### src/rtl/exp_seq_pkg.sv
// Shared types and code points for the exponent sequencer.
// Holds the state encoding, op codes, datapath function codes and loop limits.
package exp_seq_pkg;

   typedef enum logic [2:0] {
      S_IDLE,
      S_LOAD,
      S_CMP,
      S_ALIGN,
      S_MULX,
      S_NORM,
      S_REMLP,
      S_FIN
   } state_t;

   localparam logic [2:0] OP_ADD = 3'd0;
   localparam logic [2:0] OP_SUB = 3'd1;
   localparam logic [2:0] OP_MUL = 3'd2;
   localparam logic [2:0] OP_DIV = 3'd3;
   localparam logic [2:0] OP_REM = 3'd4;

   localparam logic [3:0] EF_NOP     = 4'd0;
   localparam logic [3:0] EF_LOAD    = 4'd1;
   localparam logic [3:0] EF_CMP     = 4'd2;
   localparam logic [3:0] EF_SUB     = 4'd3;
   localparam logic [3:0] EF_ADDX    = 4'd4;
   localparam logic [3:0] EF_SUBX    = 4'd5;
   localparam logic [3:0] EF_DEC     = 4'd6;
   localparam logic [3:0] EF_REMSTEP = 4'd8;
   localparam logic [3:0] EF_SUBR    = 4'd9;

   localparam logic [2:0] SF_HOLD   = 3'd0;
   localparam logic [2:0] SF_LDDIFF = 3'd1;
   localparam logic [2:0] SF_ZERO   = 3'd2;
   localparam logic [2:0] SF_PRI    = 3'd3;
   localparam logic [2:0] SF_SAT    = 3'd4;

   localparam int NORM_MAX_DEF = 54;
   localparam int REM_MAX_DEF  = 63;

endpackage

### src/rtl/exp_seq_if.sv
// Request/status bundle between the FPU control and the exponent sequencer.
// The master drives requests and datapath flags; the slave (sequencer) drives codes and status.
interface exp_seq_if;
   logic       op_valid;
   logic       op_ready;
   logic [2:0] op_code;
   logic       fpuhold;
   logic       le;
   logic       rsge64;
   logic       norm_done;
   logic [3:0] expfunc;
   logic [2:0] safunc;
   logic       busy;
   logic       done;
   logic       op_err;
   logic [5:0] iter;

   modport master (
      output op_valid, op_code, fpuhold, le, rsge64, norm_done,
      input  op_ready, expfunc, safunc, busy, done, op_err, iter
   );

   modport slave (
      input  op_valid, op_code, fpuhold, le, rsge64, norm_done,
      output op_ready, expfunc, safunc, busy, done, op_err, iter
   );
endinterface

### src/rtl/exp_seq_cnt.sv
// Saturating 6-bit loop counter: clear wins over enable, hold freezes everything.
// o_last flags that an enabled count in this cycle reaches i_limit.
module exp_seq_cnt (
   input  logic       i_clk,
   input  logic       i_reset,
   input  logic       i_clr,
   input  logic       i_en,
   input  logic       i_hold,
   input  logic [5:0] i_limit,
   output logic [5:0] o_cnt,
   output logic       o_last
);
   logic [5:0] r_cnt;

   always_ff @(posedge i_clk) begin
      if (i_reset) begin
         r_cnt <= '0;
      end else if (!i_hold) begin
         if (i_clr) begin
            r_cnt <= '0;
         end else if (i_en && (r_cnt < i_limit)) begin
            r_cnt <= r_cnt + 6'd1;
         end
      end
   end

   assign o_cnt  = r_cnt;
   assign o_last = (({1'b0, r_cnt} + 7'd1) >= {1'b0, i_limit});
endmodule

### src/rtl/exp_seq.sv
// Exponent-path sequencer for ADD/SUB/MUL/DIV/REM; one op in flight, fpuhold freezes it.
// REM looping is built only when EXP_SEQ_REM_EN is defined; otherwise REM reports op_err.
module exp_seq
   import exp_seq_pkg::*;
#(
   parameter int NORM_MAX = NORM_MAX_DEF,
   parameter int REM_MAX  = REM_MAX_DEF
) (
   input  logic     i_clk,
   input  logic     i_reset,
   exp_seq_if.slave io_seq
);
   localparam logic [5:0] NORM_LIM = NORM_MAX[5:0];

   state_t     r_state;
   state_t     w_state_nxt;
   logic [2:0] r_op;
   logic       r_err;
   logic       w_err_nxt;
   logic       w_hold;
   logic       w_accept;
   logic       w_fin;
   logic [3:0] w_expfunc;
   logic [2:0] w_safunc;
   logic [5:0] w_norm_cnt;
   logic       w_norm_flag;
   logic       w_norm_last;

   assign w_hold          = io_seq.fpuhold;
   assign io_seq.op_ready = (r_state == S_IDLE) && !w_hold;
   assign w_accept        = io_seq.op_valid && io_seq.op_ready;

   exp_seq_cnt u_norm_cnt (
      .i_clk   (i_clk),
      .i_reset (i_reset),
      .i_clr   (w_accept),
      .i_en    ((r_state == S_NORM) && !io_seq.norm_done),
      .i_hold  (w_hold),
      .i_limit (NORM_LIM),
      .o_cnt   (w_norm_cnt),
      .o_last  (w_norm_flag)
   );
   // Second term only guards against a counter already parked at the limit.
   assign w_norm_last = w_norm_flag || (w_norm_cnt >= NORM_LIM);

`ifdef EXP_SEQ_REM_EN
   localparam logic [5:0] REM_LIM = REM_MAX[5:0];
   logic [5:0] w_iter;
   logic       w_iter_last;

   exp_seq_cnt u_iter_cnt (
      .i_clk   (i_clk),
      .i_reset (i_reset),
      .i_clr   (w_accept),
      .i_en    ((r_state == S_REMLP) && !io_seq.le),
      .i_hold  (w_hold),
      .i_limit (REM_LIM),
      .o_cnt   (w_iter),
      .o_last  (w_iter_last)
   );
   assign io_seq.iter = w_iter;
`else
   assign io_seq.iter = '0;
`endif

   always_ff @(posedge i_clk) begin
      if (i_reset) begin
         r_state <= S_IDLE;
         r_op    <= '0;
         r_err   <= 1'b0;
      end else if (!w_hold) begin
         r_state <= w_state_nxt;
         r_err   <= w_err_nxt;
         if (w_accept) begin
            r_op <= io_seq.op_code;
         end
      end
   end

   always_comb begin
      w_state_nxt = r_state;
      w_err_nxt   = r_err;
      w_expfunc   = EF_NOP;
      w_safunc    = SF_HOLD;
      w_fin       = 1'b0;
      case (r_state)
         S_IDLE: begin
            if (w_accept) begin
               w_state_nxt = S_LOAD;
               w_err_nxt   = 1'b0;
            end
         end
         S_LOAD: begin
            w_expfunc = EF_LOAD;
            w_safunc  = SF_ZERO;
            case (r_op)
               OP_ADD, OP_SUB: w_state_nxt = S_CMP;
               OP_MUL, OP_DIV: w_state_nxt = S_MULX;
`ifdef EXP_SEQ_REM_EN
               OP_REM:         w_state_nxt = S_REMLP;
`endif
               default: begin
                  w_state_nxt = S_FIN;
                  w_err_nxt   = 1'b1;
               end
            endcase
         end
         S_CMP: begin
            w_expfunc   = EF_CMP;
            w_state_nxt = S_ALIGN;
         end
         S_ALIGN: begin
            w_expfunc   = io_seq.le ? EF_SUBR : EF_SUB;
            w_safunc    = io_seq.rsge64 ? SF_SAT : SF_LDDIFF;
            w_state_nxt = S_NORM;
         end
         S_MULX: begin
            w_expfunc   = (r_op == OP_DIV) ? EF_SUBX : EF_ADDX;
            w_state_nxt = S_NORM;
         end
         S_NORM: begin
            w_expfunc = EF_DEC;
            w_safunc  = SF_PRI;
            if (io_seq.norm_done) begin
               w_state_nxt = S_FIN;
            end else if (w_norm_last) begin
               w_state_nxt = S_FIN;
               w_err_nxt   = 1'b1;
            end
         end
`ifdef EXP_SEQ_REM_EN
         S_REMLP: begin
            if (io_seq.le) begin
               w_state_nxt = S_NORM;
            end else begin
               w_expfunc = EF_REMSTEP;
               if (w_iter_last) begin
                  w_state_nxt = S_FIN;
                  w_err_nxt   = 1'b1;
               end
            end
         end
`endif
         S_FIN: begin
            w_fin       = 1'b1;
            w_state_nxt = S_IDLE;
         end
         default: w_state_nxt = S_IDLE;
      endcase
   end

   // Done is masked while stalled so a held FIN still pulses exactly once.
   assign io_seq.expfunc = w_expfunc;
   assign io_seq.safunc  = w_safunc;
   assign io_seq.busy    = (r_state != S_IDLE);
   assign io_seq.done    = w_fin && !w_hold;
   assign io_seq.op_err  = w_fin && !w_hold && r_err;
endmodule

### src/flat_wrapper.sv
// flat-port wrapper written by rule: the top's interface ports become plain ports
module exp_seq_flat import exp_seq_pkg::*;
#(
   parameter int NORM_MAX = NORM_MAX_DEF,
   parameter int REM_MAX  = REM_MAX_DEF
)
  (i_clk, i_reset, io_seq_op_valid, io_seq_op_code, io_seq_fpuhold, io_seq_le, io_seq_rsge64, io_seq_norm_done, io_seq_op_ready, io_seq_expfunc, io_seq_safunc, io_seq_busy, io_seq_done, io_seq_op_err, io_seq_iter);
  exp_seq_if io_seq_i ();
  input  logic i_clk;
  input  logic i_reset;
  input wire logic [$bits(io_seq_i.op_valid)-1:0] io_seq_op_valid;
  input wire logic [$bits(io_seq_i.op_code)-1:0] io_seq_op_code;
  input wire logic [$bits(io_seq_i.fpuhold)-1:0] io_seq_fpuhold;
  input wire logic [$bits(io_seq_i.le)-1:0] io_seq_le;
  input wire logic [$bits(io_seq_i.rsge64)-1:0] io_seq_rsge64;
  input wire logic [$bits(io_seq_i.norm_done)-1:0] io_seq_norm_done;
  output wire logic [$bits(io_seq_i.op_ready)-1:0] io_seq_op_ready;
  output wire logic [$bits(io_seq_i.expfunc)-1:0] io_seq_expfunc;
  output wire logic [$bits(io_seq_i.safunc)-1:0] io_seq_safunc;
  output wire logic [$bits(io_seq_i.busy)-1:0] io_seq_busy;
  output wire logic [$bits(io_seq_i.done)-1:0] io_seq_done;
  output wire logic [$bits(io_seq_i.op_err)-1:0] io_seq_op_err;
  output wire logic [$bits(io_seq_i.iter)-1:0] io_seq_iter;
  assign io_seq_i.op_valid = io_seq_op_valid;
  assign io_seq_i.op_code = io_seq_op_code;
  assign io_seq_i.fpuhold = io_seq_fpuhold;
  assign io_seq_i.le = io_seq_le;
  assign io_seq_i.rsge64 = io_seq_rsge64;
  assign io_seq_i.norm_done = io_seq_norm_done;
  assign io_seq_op_ready = io_seq_i.op_ready;
  assign io_seq_expfunc = io_seq_i.expfunc;
  assign io_seq_safunc = io_seq_i.safunc;
  assign io_seq_busy = io_seq_i.busy;
  assign io_seq_done = io_seq_i.done;
  assign io_seq_op_err = io_seq_i.op_err;
  assign io_seq_iter = io_seq_i.iter;
  exp_seq #(.NORM_MAX(NORM_MAX), .REM_MAX(REM_MAX)) u_core (.i_clk(i_clk), .i_reset(i_reset), .io_seq(io_seq_i));
endmodule
### config.mk
export PLATFORM = ihp-sg13g2
export DESIGN_NAME = exp_seq_flat
export DESIGN_NICKNAME = d
export VERILOG_FILES = /design/src/rtl/exp_seq_pkg.sv /design/src/rtl/exp_seq_if.sv /design/src/rtl/exp_seq_cnt.sv /design/src/rtl/exp_seq.sv /design/src/flat_wrapper.sv
export SDC_FILE = /design/constraint.sdc
export NUM_CORES = 1
export LEC_CHECK = 0
export ABC_AREA = 1
export BUFFER_PORTS_ARGS = -buffer_cell sg13g2_buf_2
export CORE_MARGIN = 20
export CORE_UTILIZATION = 30
export CTS_BUF_LIST = sg13g2_buf_2
export CTS_CLUSTER_SIZE = 7
export DETAILED_ROUTE_END_ITERATION = 12
export PLACE_DENSITY = 0.51
export RECOVER_POWER = 100
export SYNTH_ARGS = -nofsm -noshare
export SYNTH_HDL_FRONTEND = slang
export SYNTH_SLANG_ARGS = --single-unit
### constraint.sdc
create_clock -name i_clk -period 1 [get_ports i_clk]
set_input_delay 0.15 -clock i_clk [delete_from_list [all_inputs] [get_ports i_clk]]
set_output_delay 0.15 -clock i_clk [all_outputs]
set_load 0.005 [all_outputs]
[Word-level counts from Yosys, hierarchy flattened]
Index checks and enable logic that the tools add are counted.
Word-level totals
  bits in registers: 13
Cells by class
  $add $sub $neg: 2
  order comparisons: 3
  equality and inequality tests: 14
  mux-type cells: 18
  bitwise logic cells: 1
  reduce and logical (&&, ||, !) cells: 22
Operators with widths (count)
  4-bit one-hot mux with 5 select lines: 1
  3-bit one-hot mux with 5 select lines: 1
  3-bit by 2-bit equality test with 1-bit output (second input constant): 4
  3-bit 2-to-1 mux: 4
  6-bit 2-to-1 mux: 2
  3-bit equality test (second input constant): 3
  3-bit one-hot mux with 3 select lines: 1
  6-bit by 1-bit adder with 7-bit output (second input constant): 1
  7-bit by 6-bit greater-or-equal comparator with 1-bit output (second input constant): 1
  6-bit by 1-bit adder with 6-bit output (second input constant): 1
  3-bit by 1-bit equality test with 1-bit output (second input constant): 2
  6-bit greater-or-equal comparator (second input constant): 1
  1-bit logical AND: 6
  3-bit zero test: 2
  6-bit < comparator (second input constant): 1
  1-bit 2-to-1 mux: 6
  2-bit != test (second input constant): 3
  3-bit one-hot mux with 2 select lines: 1
  6-bit AND reduction: 1
  3-bit nonzero test: 2
  2-bit OR reduction: 3
  4-bit 2-to-1 mux: 1
  2-bit AND reduction: 2
  4-bit OR reduction: 1
  other kinds (8): 9

[Depth between registers and ports, before layout]
Gate-level depths: netlist of run 1.
  depth in word-level cells: 6
  depth in mapped cells: 11
  depth with buffers taken out: 11

[Hierarchy]
A second synthesis of run 1 with hierarchy kept.
Second synthesis, totals
  cells, all modules: 195
  area total of the unflattened synthesis: 2131.9 um^2
By module, submodules not included
  exp_seq: instances 1, cells an instance 97, area each 1081.4 um^2, seq. area each 342.9 um^2
  exp_seq_cnt: instances 1, cells an instance 98, area each 1050.5 um^2, seq. area each 293.9 um^2

[Worst setup path after synthesis of run 1]
OpenSTA, ideal clock, no wires.
  path kind: flip-flop to flip-flop
  from: reg u_core.u_norm_cnt.r_cnt[1] (netlist: u_core.u_norm_cnt.o_cnt[1])
  to: reg u_core.r_state[0]
  data arrival time: 0.833 ns
  data required time: 0.881 ns
  path slack: 0.048 ns
  cell stages (with the launch flop): 11
  path buffers: 0
  cells stage by stage: dfrbpq_1 -> nand2_2 -> nor2_2 -> nand3_1 -> nand3_1 -> nand2_1 -> nand2_2 -> nand2_2 -> nand2_1 -> nand2_1 -> nor2b_2
Between the ends
  cells in the longest elaborated chain, start to end: 5
RTL lines
  from (decl): RTL line exp_seq_cnt.sv:13  | logic [5:0] r_cnt;
  from (signal assigned): RTL line exp_seq_cnt.sv:22  | r_cnt <= r_cnt + 6'd1;
  6-bit by 1-bit adder with 7-bit output: RTL line exp_seq_cnt.sv:28  | assign o_last = (({1'b0, r_cnt} + 7'd1) >= {1'b0, i_limit});
  7-bit by 6-bit greater-or-equal comparator with 1-bit output: RTL line exp_seq_cnt.sv:28
  1-bit logical OR (*): RTL line exp_seq.sv:44  | assign w_norm_last = w_norm_flag || (w_norm_cnt >= NORM_LIM);
  3-bit by 2-bit != test with 1-bit output (no line) (*)
  3-bit AND reduction (no line) (*)
  to (signal assigned): RTL line exp_seq.sv:72  | r_state <= w_state_nxt;
  to (decl): RTL line exp_seq.sv:15  | state_t r_state;
Every way passes the cells marked *; elsewhere a longest branch is shown, timed or not.
A chain may end at the register's enable or synchronous reset.

[Worst setup path in the final report of run 1]
  from: reg u_core.u_norm_cnt.r_cnt[1] (netlist: u_core.u_norm_cnt.o_cnt[1])
  to: reg u_core.r_state[2]
The elaborated chain is that of the path after synthesis.

==> results of run 1 <==
power by group:
| part | internal [uW] | switching [uW] |
|---|---|---|
| combinational | 118 | 143 |
| sequential | 738 | 12.2 |
| clock | 63.6 | 110 |
area by class of cell:
| cell class | count | area share (%) |
|---|---|---|
| sequential | 13 | 27.3 |
| timing repair buffer | 69 | 23.5 |
| inverter | 23 | 5.97 |
| multi-input combinational | 88 | 36.0 |
| clock buffer | 3 | 1.15 |
| clock inverter | 1 | 0.230 |
| tie | 19 | 5.82 |
worst register-to-register path: stages, from the launching register on:
cell and delay, ps:
dfrbpq_2 230, nand2_2 70, nor2_2 120, nand2_2 70, nand2_2 40, nand3_1 100, nand2_1 60, nand2_2 80
nand3_1 50, nand2_1 50, nor2_1 60
routing by layer:
| metal | vias up | track usage, % | share of wire [%] |
|---|---|---|---|
| Metal2 | 415 | 9.62 | 47 |
| Metal3 | 10 | 7.50 | 51 |
| Metal5 | - | 0 | 0 |
| Metal1 | 566 | - | - |
| Metal4 | 0 | 0 | 2.0 |
what timing repair did:
action                                  4_1_cts  5_1_grt
endpoints found under the setup margin       15       21
pin swaps                                    10       12
resized for setup                            18       10
setup buffers                                27       10
hold buffers                                  0        0
cells by family after synthesis:
family | share of synthesized area, %
and+or+nand+nor | 35.0
buffers and inverters | 11.7
AOI/OAI and AO/OA | 11.5
DFF | 39.1
xor gates and xnor gates | 1.78
other | 0.892
sequential cells by signal (all words and copies together) (netlist names):
signal	count
u_core.r_err	1
u_core.r_op	3
u_core.u_norm_cnt.o_cnt	6
u_core.r_state	3
worst max path at each step:
stage,startpoint,end,slack [ps],depth (start not counted)
after detailed placement,u_core.u_norm_cnt.o_cnt[0],u_core.r_state[0],-30,11
final,u_core.u_norm_cnt.o_cnt[1],u_core.r_state[2],-70,10
after floorplan,u_core.u_norm_cnt.o_cnt[1],u_core.r_state[0],50,10
after CTS,u_core.r_state[0],io_seq_expfunc[1],-100,10
after global placement,u_core.r_state[0],u_core.u_norm_cnt.o_cnt[2],-10,10
after global routing,u_core.r_state[0],io_seq_expfunc[1],-170,10
through the flow:
step	setup TNS [ps]	cell area, um^2	std cells
finish	-402	2370	216
detailed placement	-98.3	2030	183
global placement	-14.7	2030	183
global route	-1950	2370	216
floorplan	0	1750	150
CTS	-477	2290	210
cells in the final DEF, fill, tap and decap left out, drive strengths merged:
cell and count:
nor3 3, dfrbpq 13, nor2 22, a21oi 13, buf 72, tiehi 13
inv 24, nor2b 3, nand4 1, and2 1, and3 1, tielo 6
nand2 21, nand3b 1, xor2 2, nand3 10, nand2b 3, o21ai 7
==> metrics.txt, run 1 <==
worst hold stages=2; Layout area overhead=45.6%; Critical Path, Cell by Cell=nand2_2 > nor2_2 > nand2_2 > nand2_2 > nand3_1 > nand2_1 > nand2_2 > nand3_1 > nand2_1 > nor2_1; r2r setup slk=-70 ps; most common cell in the netlist=inv_1; violated checks=negative setup slack; CTS tree=done; Metal4 wire length=75 um; grt total ovfl=0; clk sinks=13; max-fanout violation count=0; Max-Slew Margin vs Limit=91.7%; crit-path max cell delay=230 ps; routed wire length per instance=17.2 um; Slew @ Worst Pin=208 ps; Final Hold Vio Count=0; Commonest cells post-synth=inv_1, nor2_1, nand2_1, dfrbpq_1, a21oi_1; min cycle time layout=1070 ps; Slowest-stage cell, CP=dfrbpq_2; Peak VDD IR=5.77 mV; hold crit path type=in2reg; DR DRC count=0; routability congestion estimate=0.507; DRT Pass-1 Iters=4; crit share post-route=107%; Setup Viol. Count Final=11; area share of the largest cell type after synthesis=39.1%; Gate Count Post-Synth=133; Clock Latency Late Sink=180 ps; mapped cell area=1630 um^2; clk_skew=12.9 ps; Nets=227; Util after Layout=47.4%; Power Total=1180 uW; Synth Warn #=1; startpoint types=flop; dpl ws=-33.6 ps; share of cells above drive strength 1=30.6%; Initial Utilization=32.6%; Port Buffers=20; worst path bufs/invs=0; PD cells=500 nW/um^2; first-pass GRT wire length=6.06 mm; max-slew violations=0; Metal3 WL=1.88 mm; worst setup margin=-70.4 ps; CP Max Fanout=4; Synth Register Bits=13; Global Route Usage Sum=4.22%; worst reg2reg startpoint=u_core.u_norm_cnt.o_cnt[1]; leakage power=0.170 uW; Reg area=648 um^2; CTS clock-pin slew for the worst setup and hold paths=90 ps; Most used DFF post-synth=dfrbpq_1; most frequent CP cell=nand2_2; die width=114 um; cells on worst reg2reg path=10; clock root buffer=buf_2; Die Y=114 um; cell family with most CP delay=simple AND/OR/NAND/NOR gates; register area share after synthesis=39.1%; Min Hold Slack=99.9 ps; multi-input logic area=853 um^2; routed via count=991; n_diodes=0; Hold Path Sink=u_core.u_norm_cnt.o_cnt[3]; final wirelength=3.72 mm; Worst Path Required=1050 ps; critical path arrival=1120 ps; post-route Metal2 wirelength=1.76 mm; die footprint=12900 um^2; CTS H-tree depth=1; antenna violations before repair=0; num rows=18; reg2reg end=u_core.r_state[2]; Fillers=331; Worst setup EP type=flop; area leader, netlist=dfrbpq_1; DR vias/cell=4.59; maxcap violations=0; initial drt markers=54; critical path type=reg2reg; Clock Path Buffers=2; Core Box Area=5000 um^2; Post-DRT Antenna Nets=0; hold wc startpoint=i_reset; RSZ-0062 raised after global routing=true; count of cell types in the netlist=24; Syn Area/Cell=12.2 um^2; run status=complete, but fails checks; Final HPWL DP=2.88 mm; vias in the first global route=1072; Tap Count=0; I/O Pins=27; fmax=0.934 GHz; top cells by area, synth=dfrbpq_1, nor2_1, nand2_1; largest net degree at the start of global routing=8; total CTS buffers=3
No activity file was read; power rests on OpenSTA's default activity.
==> run 2, diff against run 1 <==
--- a/config.mk
+++ b/config.mk
@@ -12,7 +12,7 @@
 export CTS_BUF_LIST = sg13g2_buf_2
 export CTS_CLUSTER_SIZE = 7
 export DETAILED_ROUTE_END_ITERATION = 12
-export PLACE_DENSITY = 0.51
+export PLACE_DENSITY = 0.49
 export RECOVER_POWER = 100
 export SYNTH_ARGS = -nofsm -noshare
 export SYNTH_HDL_FRONTEND = slang
==> constraint.sdc (replaced) <==
create_clock -name i_clk -period 1.3 [get_ports i_clk]
set_input_delay 0.195 -clock i_clk [delete_from_list [all_inputs] [get_ports i_clk]]
set_output_delay 0.195 -clock i_clk [all_outputs]
set_load 0.005 [all_outputs]
==> run 2 against run 1 <==
The run now ends clean. First-iteration DRC count fell by 52%. Routed wire length down 15%. Via count decreased by 13%. Hold slack improved by 46 ps. Largest cell class unchanged. Combinational power fell by 44%. Setup slack improved by 190 ps. Die area unchanged. Final area shrank 20%.
==> metrics.txt, run 2 (synthesized netlist as in run 1, its figures left out) <==
run status=finished clean (was complete, but fails checks); Layout area overhead=16.5% (was 45.6%); I/O Pins=27 (unchanged); switching pwr=186 uW (was 265 uW); clock root buffer=buf_2 (unchanged); Post-CTS Setup Inserts=0 (was 27); Die Y=114 um (unchanged); Initial Utilization=32.6% (unchanged); n_diodes=0 (unchanged); Clock Latency Late Sink=180 ps (about the same); logic gate share of total power=16.9% (was 22.0%); max-slew violations=0 (unchanged); routed wire length per instance=18.9 um (was 17.2 um); final std cells w/o fill=168 (was 216); Final HPWL DP=2.72 mm (was 2.88 mm); design area=1900 um^2 (was 2370 um^2); Final Hold Vio Count=0 (unchanged); internal power=668 uW (was 919 uW); antenna violations before repair=0 (unchanged); Placed Cells=164 (was 183); max-fanout violation count=0 (unchanged); DRT Pass-1 Iters=3 (was 4); num rows=18 (unchanged); CTS clock-pin slew for the worst setup and hold paths=80 ps (was 90 ps); grt total ovfl=0 (unchanged); CTS H-tree depth=1 (unchanged); routability congestion estimate=0.496 (was 0.507); Placed Area=1890 um^2 (was 2030 um^2); leakage power=0.195 uW (was 0.170 uW); crit share post-route=90.7% (was 107%); most frequent cells in the layout=inv_1, nor2_1, nand2_1 (was buf_1, buf_2, inv_1); critical path type=reg2reg (unchanged); CP Max Fanout=6 (was 4); Worst setup EP type=flop (unchanged); RSZ-0062 raised after global routing=false (was true); max reg flops=6 (unchanged); Tap Count=0 (unchanged); Port Buffers=20 (unchanged); most common cell after layout, fill and taps aside=inv_1 (was buf_1); first-pass GRT wire length=5.21 mm (was 6.06 mm); largest net degree at the start of global routing=8 (unchanged); min cycle time layout=1180 ps (was 1070 ps); total CTS buffers=3 (unchanged); PD cells=450 nW/um^2 (was 500 nW/um^2); hold_buf cts=0 (unchanged); die width=114 um (unchanged); initial drt markers=26 (was 54); Sequential Power Share=67.5% (was 63.3%); critical path arrival=1240 ps (was 1120 ps); Clock Path Buffers=2 (unchanged); post_cts resized=0 (was 18); vias in the first global route=974 (was 1072); Setup Viol. Count Final=0 (was 11); Clock power frac=15.5% (was 14.7%); hold crit path type=in2reg (unchanged); final wirelength=3.17 mm (was 3.72 mm); Max-Slew Margin vs Limit=90.4% (was 91.7%); Slew @ Worst Pin=241 ps (was 208 ps); Global Route Usage Sum=3.63% (was 4.22%); Nets=179 (was 227); Core Box Area=5000 um^2 (unchanged); Switching Fraction=21.8% (was 22.4%); clk sinks=13 (unchanged); Peak VDD IR=4.40 mV (was 5.77 mV); Post-DRT Antenna Nets=0 (unchanged); CTS tree=done (unchanged); clk_skew=10.2 ps (was 12.9 ps); maxcap violations=0 (unchanged); DR DRC count=0 (unchanged); share of cells above drive strength 1=16.7% (was 30.6%); DR vias/cell=5.15 (was 4.59); Power Total=854 uW (was 1180 uW); Sum Neg Setup Slack=0 ps (was -402 ps); startpoint types=flop (unchanged); Worst Path Required=1370 ps (was 1050 ps); die footprint=12900 um^2 (unchanged); fmax=0.848 GHz (was 0.934 GHz); routed via count=866 (was 991)
[run 2: area by class of cell]
type	instances	area, um^2
flip-flops and latches	13	637
multi-input cells	88	782
clock buffers	3	27.2
inverters	23	134
repair buffers	21	172
tie cells	19	138
clock inverters	1	5.44
fillers	353	3100
[run 2: power groups by stage]
stage	clock network [uW]	logic, uW	registers, uW
6_report	133	145	576
5_1_grt	153	167	577
2_1_floorplan	0	98.9	587
4_1_cts	140	151	577
3_5_place_dp	0	150	590
3_3_place_gp	0	151	590
[run 2: worst paths after layout]
| kind | cells after the start | slack (ps) | startpoint | endpoint |
|---|---|---|---|---|
| min | 2 | 150 | i_reset | u_core.u_norm_cnt.o_cnt[3] |
| max reg2reg | 10 | 120 | u_core.r_state[0] | u_core.u_norm_cnt.o_cnt[2] |
| min reg2reg | 2 | 300 | u_core.r_err | u_core.r_err |
| max | 10 | 120 | u_core.r_state[0] | u_core.u_norm_cnt.o_cnt[2] |
[run 2: through the flow]
stage	setup WS, ps	hold WS, ps	util [%]
floorplan	348	248	-
finish	121	146	37.9
global route	9.43	136	37.9
CTS	147	145	38.5
detailed placement	200	277	37.8
global placement	191	283	37.8
[run 2: routing by layer]
metal   GRT usage, %  vias up  routed length, um  part of all wire (%)
Metal5             0        -                  0                     0
Metal4             0        0                 29                  0.91
Metal3          7.04        8               1810                    57
Metal2          7.50      389               1330                    42
Metal1             -      469                  -                     -
[run 2: worst max-delay path: stages, from the launching register on]
cell and delay, ps:
dfrbpq_1 200, inv_1 90, nor2_2 80, inv_2 50
nor2_2 70, inv_2 50, nor2_2 70, nand2_1 200
o21ai_1 140, nand2_1 80, a21oi_2 60
==> run 3, diff against run 2 <==
--- a/config.mk
+++ b/config.mk
@@ -12,8 +12,8 @@
 export CTS_BUF_LIST = sg13g2_buf_2
 export CTS_CLUSTER_SIZE = 7
 export DETAILED_ROUTE_END_ITERATION = 12
-export PLACE_DENSITY = 0.49
 export RECOVER_POWER = 100
 export SYNTH_ARGS = -nofsm -noshare
 export SYNTH_HDL_FRONTEND = slang
+export SYNTH_HIERARCHICAL = 1
 export SYNTH_SLANG_ARGS = --single-unit
==> run 3 against run 2 <==
Register-to-register slack worse by 290 ps. The flow now finishes with violations (negative setup slack). Critical path type unchanged. Final area up 48%. Largest cell class unchanged. Utilization up 4.2 points. Clock skew down 9.4 ps. Cell count up 61%.
==> metrics.txt, run 3 <==
Metal2 Use GR=9.56% (was 7.50%); Port Buffers=20 (unchanged); Nets=281 (was 179); Commonest cells post-synth=nand2_1, inv_1, nand3_1, nor2b_1, dfrbpq_1 (was inv_1, nor2_1, nand2_1, dfrbpq_1, a21oi_1); CTS H-tree depth=1 (unchanged); area share of the largest cell type after synthesis=29.9% (was 39.1%); vias in the first global route=1299 (was 974); hold wc startpoint=io_seq_op_code[0] (was i_reset); clk sinks=13 (unchanged); Core Box Area=6670 um^2 (was 5000 um^2); n_diodes=0 (unchanged); GRT Max-Usage Layer=Metal2 (unchanged); max-slew violations=0 (unchanged); Initial Utilization=32.0% (was 32.6%); violated checks=negative setup slack; Metal4 wire length=28 um (was 29 um); num rows=21 (was 18); Fillers=459 (was 353); most common cell in the netlist=nand2_1 (was inv_1); Layout area overhead=31.7% (was 16.5%); Worst setup EP type=flop (unchanged); run status=complete, but fails checks (was finished clean); Slew @ Worst Pin=157 ps (was 241 ps); register area share after synthesis=29.9% (was 39.1%); CTS clock-pin slew for the worst setup and hold paths=90 ps (was 80 ps); first-pass GRT wire length=7.02 mm (was 5.21 mm); Hold Path Sink=u_core/r_op[0] (was u_core.u_norm_cnt.o_cnt[3]); Most used DFF post-synth=dfrbpq_1 (unchanged); top cells by area, synth=dfrbpq_1, nand2_1, nand3_1 (was dfrbpq_1, nor2_1, nand2_1); CTS tree=done (unchanged); Peak VDD IR=4.80 mV (was 4.40 mV); Metal3 WL=1.92 mm (was 1.81 mm); die footprint=15500 um^2 (was 12900 um^2); Die Y=124 um (was 114 um); worst hold stages=3 (was 2); clk_skew=0.774 ps (was 10.2 ps); mapped cell area=2130 um^2 (was 1630 um^2); Post-DRT Antenna Nets=0 (unchanged); Worst Path Required=1370 ps (about the same); DRT Pass-1 Iters=4 (was 3); grt total ovfl=0 (unchanged); worst reg2reg startpoint=u_core/u_norm_cnt/o_cnt[0] (was u_core.r_state[0]); hold_buf cts=0 (unchanged); Final Hold Vio Count=0 (unchanged); Global Route Usage Sum=3.84% (was 3.63%); clock root buffer=buf_2 (unchanged); I/O Pins=27 (unchanged); Max-Slew Margin vs Limit=93.8% (was 90.4%); most common cell after layout, fill and taps aside=nand2_1 (was inv_1); routed via count=1232 (was 866); Synth Register Bits=13 (unchanged); initial drt markers=29 (was 26); DR DRC count=0 (unchanged); most frequent cells in the layout=nand2_1, buf_1, inv_1 (was inv_1, nor2_1, nand2_1); critical path arrival=1540 ps (was 1240 ps); DR vias/cell=4.56 (was 5.15); critical path type=reg2reg (unchanged); Clock Path Buffers=2 (unchanged); total CTS buffers=3 (unchanged); largest net degree at the start of global routing=8 (unchanged); routability congestion estimate=0.483 (was 0.496); Placed Area=2650 um^2 (was 1890 um^2); Metal4 Usage GRT=0% (unchanged); crit share post-route=113% (was 90.7%); Tap Count=0 (unchanged); startpoint types=flop (unchanged); Synth Warn #=5 (was 1); count of cell types in the netlist=26 (was 24); Gate Count Post-Synth=195 (was 133); cells on worst reg2reg path=15 (was 10); min cycle time layout=1470 ps (was 1180 ps); worst setup margin=-173 ps (was 121 ps); max-fanout violation count=0 (unchanged); RSZ-0062 raised after global routing=true (was false); antenna violations before repair=0 (unchanged); routed wire length per instance=16.3 um (was 18.9 um); r2r setup slk=-170 ps (was 120 ps); PD cells=367 nW/um^2 (was 450 nW/um^2); Final HPWL DP=3.62 mm (was 2.72 mm); reg2reg end=u_core/u_norm_cnt/o_cnt[4] (was u_core.u_norm_cnt.o_cnt[2]); final wirelength=4.41 mm (was 3.17 mm); area leader, netlist=dfrbpq_1 (unchanged); max reg flops=6 (unchanged); share of cells above drive strength 1=26.3% (was 16.7%); Syn Area/Cell=10.9 um^2 (was 12.2 um^2); dpl ws=-122 ps (was 200 ps); hold crit path type=in2reg (unchanged); design area=2810 um^2 (was 1900 um^2); Clock Latency Late Sink=180 ps (about the same); die width=124 um (was 114 um); maxcap violations=0 (unchanged); fmax=0.679 GHz (was 0.848 GHz); Setup Viol. Count Final=10 (was 0); Metal3 Use GR=6.21% (was 7.04%); CP Max Fanout=6 (unchanged); leakage power=0.247 uW (was 0.195 uW); post-route Metal2 wirelength=2.46 mm (was 1.33 mm)
-- run 3: area by class of cell --
type	count	area, um^2	share of cell area (%)
sequential	13	642	22.9
clock inverter	1	5.44	0.194
timing repair buffer	52	423	15.1
tie	29	210	7.49
inverter	31	192	6.85
multi-input combinational	141	1310	46.6
clock buffer	3	27.2	0.969
-- run 3: how the worst max path moves through the flow --
stage                          startpoint                    endpoint  slack, ps  cells after the start
5_1_grt        u_core/u_norm_cnt/o_cnt[0]  u_core/u_norm_cnt/o_cnt[4]       -290                     15
6_report       u_core/u_norm_cnt/o_cnt[0]  u_core/u_norm_cnt/o_cnt[4]       -170                     15
4_1_cts        u_core/u_norm_cnt/o_cnt[1]  u_core/u_norm_cnt/o_cnt[3]       -130                     14
2_1_floorplan  u_core/u_norm_cnt/o_cnt[0]  u_core/u_norm_cnt/o_cnt[2]          5                     14
3_5_place_dp   u_core/u_norm_cnt/o_cnt[2]  u_core/u_norm_cnt/o_cnt[3]       -120                     16
3_3_place_gp   u_core/u_norm_cnt/o_cnt[2]  u_core/u_norm_cnt/o_cnt[0]       -100                     16
-- run 3: critical path, stage by stage, from the launching register on --
cell      delay (ps)
dfrbpq_2         220
nand3_1          140
buf_1            100
nand2_1           50
inv_1             40
nor2b_1           90
buf_1             90
a21oi_1           40
nand3_1           70
nand2_2           70
nand2_2           40
nand2_2           50
nand2_2           60
nand2_2          130
nand2_1           60
nor2b_1          100
-- run 3: what timing repair did --
action,4_1_cts,5_1_grt
hold endpoints to repair,0,0
gates resized for setup,2,21
setup endpoints to repair,10,10
pin swaps,5,4
setup buffers,1,4
-- run 3: power breakdown --
part           switching, uW  internal (uW)  total (uW)
sequential              19.7            579         599
combinational            162            129         290
clock                   93.4           49.2         143
-- run 3: through the flow --
step | hold WS [ps] | std cells | TNS (ps) | utilization, % | total power [uW]
after detailed placement | 285 | 261 | -923 | 39.8 | 876
final | 174 | 270 | -1420 | 42.1 | 1030
after CTS | 177 | 266 | -1170 | 40.5 | 1010
after floorplan | 269 | 221 | 0 | - | 788
after global placement | 284 | 261 | -806 | 39.8 | 875
after global routing | 174 | 270 | -2630 | 42.1 | 1090
-- run 3: logic make-up after synthesis --
| kind of cell | count (synthesis) | synth area share (%) |
|---|---|---|
| buffers and inverters | 38 | 11.3 |
| other | 3 | 1.02 |
| and+or+nand+nor | 123 | 49.4 |
| DFF | 13 | 29.9 |
| AOI/OAI and AO/OA | 17 | 7.66 |
| xor gates and xnor gates | 1 | 0.681 |
-- run 3: routing by layer --
metal	vias up	share of wire, %
Metal1	728	-
Metal2	494	56
Metal3	10	44
Metal4	0	0.64
Metal5	-	0
